<file path="src/rtl/ifetch_if.sv">
// rtl/ifetch_if.sv - fetch-side bus bundle: pipeline control, instruction ROM port and fetched instruction.
// Optional misalign_o exists only when IFETCH_MISALIGN_EN is defined.
`ifndef SYS_SPACE
`define SYS_SPACE 32
`endif
`ifndef INST_WIDTH
`define INST_WIDTH 32
`endif

interface ifetch_if;
  logic                   stall_i;
  logic                   redirect_i;
  logic [`SYS_SPACE-1:0]  redirect_pc_i;
  logic                   rom_re_o;
  logic [`SYS_SPACE-1:0]  rom_addr_o;
  logic [`INST_WIDTH-1:0] rom_inst_i;
  logic                   valid_o;
  logic [`INST_WIDTH-1:0] inst_o;
  logic [`SYS_SPACE-1:0]  pc_o;
`ifdef IFETCH_MISALIGN_EN
  logic                   misalign_o;
`endif

  modport master (
    input  stall_i, redirect_i, redirect_pc_i, rom_inst_i,
    output rom_re_o, rom_addr_o, valid_o, inst_o, pc_o
`ifdef IFETCH_MISALIGN_EN
    , output misalign_o
`endif
  );

  modport slave (
    output stall_i, redirect_i, redirect_pc_i, rom_inst_i,
    input  rom_re_o, rom_addr_o, valid_o, inst_o, pc_o
`ifdef IFETCH_MISALIGN_EN
    , input misalign_o
`endif
  );
endinterface

</file>
<file path="src/rtl/ifetch.sv">
// rtl/ifetch.sv - instruction fetch stage with stall replay and redirect squash.
// IFETCH_MISALIGN_EN adds a HALT state entered on a misaligned redirect target.
`ifndef SYS_SPACE
`define SYS_SPACE 32
`endif
`ifndef INST_WIDTH
`define INST_WIDTH 32
`endif

module ifetch #(
  parameter logic [`SYS_SPACE-1:0] RESET_PC = '0
) (
  input  logic     clk_i,
  input  logic     rst_n_i,
  ifetch_if.master bus
);
  localparam int AW = `SYS_SPACE;
  localparam int IW = `INST_WIDTH;

  typedef enum logic [1:0] {S_IDLE, S_RUN, S_HALT} state_e;

  state_e          state_q, state_d;
  logic [AW-1:0]   req_pc_q, req_pc_d;
  logic [AW-1:0]   target;
  logic            rom_re;
  logic [AW-1:0]   rom_addr;
  logic            valid;
  logic [IW-1:0]   inst;
  logic [AW-1:0]   pc;
  logic            misalign;

`ifdef IFETCH_MISALIGN_EN
  logic misaligned;
  assign target     = bus.redirect_pc_i;
  assign misaligned = |bus.redirect_pc_i[1:0];
`else
  assign target     = {bus.redirect_pc_i[AW-1:2], 2'b00};
`endif

  always_ff @(posedge clk_i or negedge rst_n_i) begin
    if (!rst_n_i) begin
      state_q  <= S_IDLE;
      req_pc_q <= RESET_PC;
    end else begin
      state_q  <= state_d;
      req_pc_q <= req_pc_d;
    end
  end

  always_comb begin
    state_d  = state_q;
    req_pc_d = req_pc_q;
    rom_re   = 1'b0;
    rom_addr = req_pc_q;
    valid    = 1'b0;
    inst     = '0;
    pc       = req_pc_q;
    misalign = 1'b0;

    case (state_q)
      S_IDLE: begin
        rom_re   = 1'b1;
        rom_addr = RESET_PC;
        req_pc_d = RESET_PC;
        state_d  = S_RUN;
      end
      S_RUN: begin
        rom_re = 1'b1;
        valid  = 1'b1;
        inst   = bus.rom_inst_i;
        // A stall re-reads the same word so the ROM output stays on this instruction.
        if (!bus.stall_i) begin
          req_pc_d = req_pc_q + AW'(4);
        end
        rom_addr = req_pc_d;
      end
      S_HALT: begin
        valid    = 1'b1;
        misalign = 1'b1;
      end
      default: state_d = S_IDLE;
    endcase

    // Redirect overrides everything: squash the wrong-path word and refetch.
    if (bus.redirect_i) begin
      rom_re   = 1'b1;
      rom_addr = target;
      req_pc_d = target;
      valid    = 1'b0;
      inst     = '0;
      state_d  = S_RUN;
`ifdef IFETCH_MISALIGN_EN
      if (misaligned) state_d = S_HALT;
`endif
    end

    if (!rst_n_i) begin
      rom_re   = 1'b0;
      rom_addr = RESET_PC;
      valid    = 1'b0;
      inst     = '0;
      pc       = RESET_PC;
      misalign = 1'b0;
    end
  end

  assign bus.rom_re_o   = rom_re;
  assign bus.rom_addr_o = rom_addr;
  assign bus.valid_o    = valid;
  assign bus.inst_o     = inst;
  assign bus.pc_o       = pc;
`ifdef IFETCH_MISALIGN_EN
  assign bus.misalign_o = misalign;
`else
  logic unused_misalign;
  assign unused_misalign = misalign;
`endif
endmodule
</file>
<file path="src/flat_wrapper.sv">
// flat-port wrapper written by rule: the top's interface ports become plain ports
module ifetch_flat 
#(
  parameter logic [`SYS_SPACE-1:0] RESET_PC = '0
)
  (clk_i, rst_n_i, bus_stall_i, bus_redirect_i, bus_redirect_pc_i, bus_rom_inst_i, bus_rom_re_o, bus_rom_addr_o, bus_valid_o, bus_inst_o, bus_pc_o);
  ifetch_if bus_i ();
  input  logic clk_i;
  input  logic rst_n_i;
  input wire logic [$bits(bus_i.stall_i)-1:0] bus_stall_i;
  input wire logic [$bits(bus_i.redirect_i)-1:0] bus_redirect_i;
  input wire logic [$bits(bus_i.redirect_pc_i)-1:0] bus_redirect_pc_i;
  input wire logic [$bits(bus_i.rom_inst_i)-1:0] bus_rom_inst_i;
  output wire logic [$bits(bus_i.rom_re_o)-1:0] bus_rom_re_o;
  output wire logic [$bits(bus_i.rom_addr_o)-1:0] bus_rom_addr_o;
  output wire logic [$bits(bus_i.valid_o)-1:0] bus_valid_o;
  output wire logic [$bits(bus_i.inst_o)-1:0] bus_inst_o;
  output wire logic [$bits(bus_i.pc_o)-1:0] bus_pc_o;
  assign bus_i.stall_i = bus_stall_i;
  assign bus_i.redirect_i = bus_redirect_i;
  assign bus_i.redirect_pc_i = bus_redirect_pc_i;
  assign bus_i.rom_inst_i = bus_rom_inst_i;
  assign bus_rom_re_o = bus_i.rom_re_o;
  assign bus_rom_addr_o = bus_i.rom_addr_o;
  assign bus_valid_o = bus_i.valid_o;
  assign bus_inst_o = bus_i.inst_o;
  assign bus_pc_o = bus_i.pc_o;
  ifetch #(.RESET_PC(RESET_PC)) u_core (.clk_i(clk_i), .rst_n_i(rst_n_i), .bus(bus_i));
endmodule
</file>
<file path="config.mk">
export PLATFORM = asap7
export DESIGN_NAME = ifetch_flat
export DESIGN_NICKNAME = d
export VERILOG_FILES = /design/src/rtl/ifetch_if.sv /design/src/rtl/ifetch.sv /design/src/flat_wrapper.sv
export SDC_FILE = /design/constraint.sdc
export NUM_CORES = 1
export LEC_CHECK = 0
export ABC_AREA = 1
export BUFFER_PORTS_ARGS = -buffer_cell BUFx2_ASAP7_75t_R
export CAP_MARGIN = 20
export CORE_MARGIN = 1
export CORE_UTILIZATION = 42
export CORNER = TC
export DETAILED_ROUTE_END_ITERATION = 10
export PLACE_DENSITY = 0.72
export SYNTH_ARGS = -nofsm -noshare
export SYNTH_HDL_FRONTEND = slang
export SYNTH_SLANG_ARGS = --single-unit
</file>
<file path="constraint.sdc">
# times in ps, capacitances in fF
create_clock -name clk_i -period 400 [get_ports clk_i]
set_input_delay 60 -clock clk_i [delete_from_list [all_inputs] [get_ports clk_i]]
set_output_delay 60 -clock clk_i [all_outputs]
set_load 10 [all_outputs]
</file>
==> results of run 1 <==
==> timing repair <==
| item | 4_1_cts | 5_1_grt |
|---|---|---|
| pin swaps | 3 | 33 |
| setup buffers | 42 | 27 |
| setup endpoints to repair | 24 | 25 |
| gates resized for setup | 13 | 59 |
==> sequential cells by signal, summed over array words and instances, names as in the netlist <==
name	count
u_core.req_pc_q	32
u_core.state_q	1
==> metal layers <==
metal,routed length [um],vias to the layer above,GRT usage [%]
M5,46,0,2.854
M1,-,1723,-
M7,0,-,0
M2,480,2275,20.99
M4,128,58,3.231
M3,599,282,18.47
M6,0,0,0
==> power groups by stage <==
stage                     clock, mW  combinational, mW  sequential (mW)
after global placement            0              0.129           0.0929
after global routing         0.0570              0.168           0.0867
after floorplan                   0              0.102           0.0901
after CTS                    0.0532              0.150           0.0868
final                        0.0526              0.162           0.0862
after detailed placement          0              0.130           0.0930
==> synthesized netlist by cell type, drive strengths merged <==
cell type    n
NAND2      100
NOR2        82
AND3        36
DFFASRHQN   33
INV         31
BUF         27
AOI21       25
AND2        23
OAI21       10
NAND3        8
AO21         7
AO32         4
NOR3         4
AO22         3
OA21         2
OR3          2
AND4         1
OR2          1
OR4          1
TIEHI        1
==> through the flow <==
stage	hold slack [ps]	instances
floorplan	38.84	434
global placement	61.80	655
detailed placement	62.23	655
CTS	23.28	705
global route	19.19	730
finish	24.68	730
==> worst paths after layout <==
kind                                        to  slack [ps]  cells after the start
setup / recovery            bus_rom_addr_o[22]         0.7                      9
hold / removal              u_core.req_pc_q[5]          25                      2
setup reg to reg           u_core.req_pc_q[22]         112                      9
hold reg to reg             u_core.req_pc_q[1]          62                      1
max in group asynchronous   u_core.req_pc_q[2]         329                      2
min in group asynchronous  u_core.req_pc_q[30]          27                      2
==> logic make-up after synthesis <==
family | synth area share, %
AO/OA/AOI/OAI | 12.27
buffers and inverters | 7.380
flip-flops | 26.38
other | 0.09225
AND/OR/NAND/NOR | 53.87
==> cell type report <==
class | instances | share of cell area (%)
multi-input cells | 309 | 45.12
repair buffers | 237 | 28.83
flip-flops and latches | 33 | 17.77
well taps | 78 | 3.230
inverters | 31 | 2.112
tie cells | 34 | 2.112
clock buffers | 8 | 0.8283
==> run summary, run 1 <==
outcome - finished, final reports clean
DRC - 0
Die H - 12.63 um
drt first pass iters - 2
Root Driver - BUFx2
synthesized area per cell - 0.1182 um2
Die W - 12.63 um
CTS tree - built
Synth area leaders - DFFASRHQNx1, NAND2x1, NOR2x1
Skew-Pair Late Insertion Delay - 52 ps
mapped cell area - 47.41 um2
layout cell share with drive strength beyond 1 - 48.93%
vias in the first global route - 4168
cts bufs inserted - 5
antenna cells - 0
Least-Margin Pin Slew - 121.4 ps
Final WS setup - 0.7051 ps
hold_sp - bus_redirect_pc_i[5]
Synth cell types - 31
clk buf depth - 2
leakage power - 59.83 nW
Final TNS setup - 0 ps
Fill cells - 635
clk_skew - 3.842 ps
area of the core - 111.5 um2
clock tree sinks - 33
Vias/cell - 5.942
clock power share - 17.5%
Comb pwr share - 53.9%
IO Port Bufs - 163
final hold vios - 0
H-tree depth - 2
largest net degree at the start of global routing - 78
commonest non-fill, non-tap cells in the layout - BUFx2, NAND2x1, NOR2x1
#FFs+latches synth - 33
Syn Inst Count - 401
Nets - 719
Crit path max-delay family - simple AND/OR/NAND/NOR gates
dpl ws - 32.40 ps
fin area - 70.41 um2
total grt overflow - 0
kind of critical path - flip-flop to output port
Worst Path Max Fanout - 6
CP startpoint - u_core.req_pc_q[13]
CP Capture Type - output port
worst IR drop on VDD - 1.867 mV
post-synth top area share - 26.38%
antenna-violating nets left - 0
final period utilization - 99.82%
FF/Latch Area - 12.51 um2
top cell type by total area after synthesis - DFFASRHQNx1
Fmax - 2.504 GHz
Critical Path, Cell by Cell - NOR2x1 -> AND2x2 -> NAND2x2 -> NOR2x2 -> NAND2x2 -> AND2x4 -> NAND2x2 -> AOI21x1 -> BUFx6f
Arr. time, crit path - 339 ps
Setup-failing EPs final - 0
Multi-input gate area - 31.77 um2
worst hold path class - primary input to flip-flop
max cap viols - 0
area delta synth->final - 48.49%
largest stage delay on the critical path - 77 ps
WP data required - 340 ps
final number of max-transition violations - 0
hold_buf cts - 0
Most Frequent Cell on Critical Path - NAND2x2
Vias - 4338
die footprint - 159.4 um2
sequential area share after synthesis - 26.38%
PnR Total Power - 300.9 uW
Int Power - 158.5 uW
wire length of the first global-routing pass - 1969 um
post-DP HPWL - 944 um
crit path buf inv count - 1
Rel. slew slack - 62.07%
Sw Ratio - 47.31%
# IOs - 166
RSZ-0062 raised after global routing - true
CP max-delay cell - DFFASRHQNx1
R2R Path Start - u_core.req_pc_q[13]
GPL Wtd Cong - 0.5344
power density over the cells - 4273 nW/um2
WL per Instance - 1.718 um
Tmin final - 399.3 ps
sequential share of power - 28.7%
synth warn - 1
all-layer global routing usage - 9.324%
initial core utilization - 42.54%
sw power - 142.3 uW
post-layout util - 63.17%
area of placed instances - 61.73 um2
leading cell type in the layout, fill and taps excluded - BUFx2
WL final - 1254 um
Site Rows - 39
clock slew at the register clock pins of the worst setup and hold paths - 30 ps
initial DRC count - 60
CP startpoint kind - flip-flop
No activity file was read; power rests on OpenSTA's default activity.
==> run 2, diff against run 1 <==
- ABC_AREA: 1 -> not set
- PLACE_DENSITY: 0.72 -> 0.75
==> run 2 against run 1 <==
Clock skew up 1.4 ps. The flow now finishes with violations (setup timing). Flip-flop and latch count unchanged. Area after synthesis down 19%. Routed wire length down 7.4%. Total power down 5.4%. Largest power group unchanged. Count of clock-buffer cells in the layout down 2. Sequential power down 3.1%. Hold slack worse by 11 ps. Setup slack worse by 25 ps. Highest routed layer unchanged. Sequential share of layout area up 3.8 points. Critical path type unchanged.
==> run summary, run 2 <==
outcome - complete, but fails checks (was finished, final reports clean)
failing checks - setup timing
clk_skew - 5.218 ps (was 3.842 ps)
initial core utilization - 42.82% (was 42.54%)
post-DP HPWL - 886.9 um (was 944 um)
area delta synth->final - 50.68% (was 48.49%)
largest stage delay on the critical path - 67 ps (was 77 ps)
Die H - 11.57 um (was 12.63 um)
Fill cells - 504 (was 635)
GPL Wtd Cong - 0.5458 (was 0.5344)
Syn Inst Count - 317 (was 401)
Synth cell types - 25 (was 31)
Vias/cell - 6.449 (was 5.942)
H-tree depth - 2 (unchanged)
Nets - 598 (was 719)
CP Capture Type - output port (unchanged)
Fmax - 2.355 GHz (was 2.504 GHz)
GR Util M4 - 4.043% (was 3.231%)
CP startpoint kind - flip-flop (unchanged)
FF/Latch Area - 12.51 um2 (unchanged)
Sw Ratio - 45.17% (was 47.31%)
sequential area share after synthesis - 32.52% (was 26.38%)
most frequent cell after synthesis - AND2x2 (was NAND2x1)
PnR Total Power - 284.6 uW (was 300.9 uW)
worst hold path class - primary input to asynchronous set/reset pin (was primary input to flip-flop)
# IOs - 166 (unchanged)
final period utilization - 106.1% (was 99.82%)
minimum hold slack - 14.08 ps (was 24.68 ps)
total grt overflow - 0 (unchanged)
Synth area leaders - DFFASRHQNx1, AND2x2, AO32x1 (was DFFASRHQNx1, NAND2x1, NOR2x1)
Most Frequent Cell on Critical Path - OR4x1 (was NAND2x2)
kind of critical path - flip-flop to output port (unchanged)
Setup-failing EPs final - 25 (was 0)
#FFs+latches synth - 33 (unchanged)
leading cell type in the layout, fill and taps excluded - BUFx2 (unchanged)
CP max-delay cell - DFFASRHQNx1 (unchanged)
Vias - 3876 (was 4338)
largest net degree at the start of global routing - 75 (was 78)
vias in the first global route - 3629 (was 4168)
post-synth top area share - 32.52% (was 26.38%)
CTS tree - built (unchanged)
Least-Margin Pin Slew - 134.1 ps (was 121.4 ps)
Tmin final - 424.5 ps (was 399.3 ps)
final number of max-transition violations - 0 (unchanged)
Worst Path Max Fanout - 5 (was 6)
final hold vios - 0 (unchanged)
WL per Instance - 1.932 um (was 1.718 um)
drt first pass iters - 4 (was 2)
grt M2 use - 22.53% (was 20.99%)
sw power - 128.6 uW (was 142.3 uW)
post-layout util - 64.53% (was 63.17%)
wire length of the first global-routing pass - 1768 um (was 1969 um)
Site Rows - 35 (was 39)
Largest regs - u_core.req_pc_q x32, u_core.state_q x1 (unchanged)
Final WS setup - -24.54 ps (was 0.7051 ps)
Skew-Pair Late Insertion Delay - 52 ps (about the same)
power density over the cells - 4911 nW/um2 (was 4273 nW/um2)
synthesized area per cell - 0.1213 um2 (was 0.1182 um2)
all-layer global routing usage - 10.06% (was 9.324%)
area of the core - 89.81 um2 (was 111.5 um2)
Most flops, register - u_core.req_pc_q (unchanged)
clock power share - 20.7% (was 17.5%)
WL final - 1161 um (was 1254 um)
IO Port Bufs - 163 (unchanged)
Multi-input gate area - 21.39 um2 (was 31.77 um2)
Die W - 11.57 um (was 12.63 um)
DRC - 0 (unchanged)
initial DRC count - 131 (was 60)
clock tree sinks - 33 (unchanged)
worst IR drop on VDD - 1.820 mV (was 1.867 mV)
antenna-violating nets left - 0 (unchanged)
Synth top cells by count - AND2x2, BUFx2, INVx1, AND3x1, DFFASRHQNx1 (was NAND2x1, NOR2x1, AND3x1, DFFASRHQNx1, INVx1)
commonest non-fill, non-tap cells in the layout - BUFx2, AND2x2, BUFx3 (was BUFx2, NAND2x1, NOR2x1)
max cap viols - 0 (unchanged)
M3 usage - 20.17% (was 18.47%)
ys flop type - DFFASRHQNx1 (unchanged)
fraction of registers with async set/reset - 100.0% (unchanged)
mapped cell area - 38.46 um2 (was 47.41 um2)
Most Used Layer, Global Route - M2 (unchanged)
die footprint - 133.8 um2 (was 159.4 um2)
WP data required - 340 ps (about the same)
layout cell share with drive strength beyond 1 - 55.18% (was 48.93%)
Int Power - 156.0 uW (was 158.5 uW)
RSZ-0062 raised after global routing - true (unchanged)
top cell type by total area after synthesis - DFFASRHQNx1 (unchanged)
Critical Path, Cell by Cell - OR4x1 -> OR4x2 -> OR4x1 -> XNOR2x1 -> AO32x1 -> BUFx6f (was NOR2x1 -> AND2x2 -> NAND2x2 -> NOR2x2 -> NAND2x2 -> AND2x4 -> NAND2x2 -> AOI21x1 -> BUFx6f)
sequential share of power - 29.3% (was 28.7%)
clk buf depth - 2 (unchanged)
Rel. slew slack - 58.09% (was 62.07%)
leakage power - 52.17 nW (was 59.83 nW)
antenna cells - 0 (unchanged)
cts bufs inserted - 5 (unchanged)
max reg flops - 32 (unchanged)
Arr. time, crit path - 365 ps (was 339 ps)
synth warn - 1 (unchanged)
Root Driver - BUFx2 (unchanged)
clock slew at the register clock pins of the worst setup and hold paths - 35 ps (was 30 ps)
Comb pwr share - 50.0% (was 53.9%)
R2R cell count - 6 (was 9)
[run 2: cells by family after synthesis]
logic type      Yosys count  synth area share (%)
flops                    33                 32.52
compound gates           57                 18.42
xor+xnor                  8                 3.487
other cells               1                0.1137
buf+inv                  76                 12.09
simple gates            142                 33.36
[run 2: what timing repair did]
action	4_1_cts	5_1_grt
setup endpoints to repair	26	27
setup buffers	17	5
hold buffers	1	0
cloned	1	0
pin swaps	29	14
resized for setup	73	6
endpoints found under the hold margin	2	0
[run 2: layer usage]
metal  wire [um]  vias up
M1             -     1486
M2           408     1990
M3           553      333
M4           153       67
M5            46        0
M6             0        0
M7             0        -
[run 2: worst paths after layout]
| check | start | slack [ps] | to |
|---|---|---|---|
| max | u_core.req_pc_q[5] | -25 | bus_rom_addr_o[24] |
| min | rst_n_i | 14 | u_core.req_pc_q[12] |
| max reg2reg | u_core.req_pc_q[14] | 104 | u_core.req_pc_q[23] |
| min reg2reg | u_core.req_pc_q[1] | 68 | u_core.req_pc_q[1] |
| max in group asynchronous | rst_n_i | 298 | u_core.req_pc_q[0] |
| min in group clk_i | bus_redirect_pc_i[26] | 21 | u_core.req_pc_q[26] |
[run 2: cell type report]
class                   instances  area share (%)
clock inverters                 2          0.2767
inverters                      35           2.642
clock buffers                   6          0.9308
tie cells                      34           2.566
multi-input cells             208           36.91
well taps                      70           3.522
repair buffers                213           31.57
flip-flops and latches         33           21.58
[run 2: power by group through the flow]
stage	sequential (mW)	combinational [mW]	clock, mW
floorplan	0.0879	0.0950	0
global placement	0.0861	0.129	0
detailed placement	0.0863	0.130	0
CTS	0.0834	0.140	0.0601
global route	0.0839	0.147	0.0623
finish	0.0835	0.142	0.0590
[run 2: worst max-delay path, delay by kind of cell (launching register included)]
family                    cells  cell delay (ps)
AOI/OAI and AO/OA             1               35
and+or+nand+nor               3              157
buffers and inverters         1               25
xor gates and xnor gates      1               26
DFF                           1               67
[run 2: through the flow]
stage | std cells | setup slack [ps] | area, um2 | setup TNS (ps)
2_1_floorplan | 350 | 10.92 | 39.91 | 0
3_3_place_gp | 569 | 13.89 | 53.20 | 0
3_5_place_dp | 569 | 12.68 | 53.20 | 0
4_1_cts | 596 | -25.12 | 57.28 | -305.2
5_1_grt | 601 | -34.56 | 57.96 | -591.1
6_report | 601 | -24.54 | 57.96 | -350.8
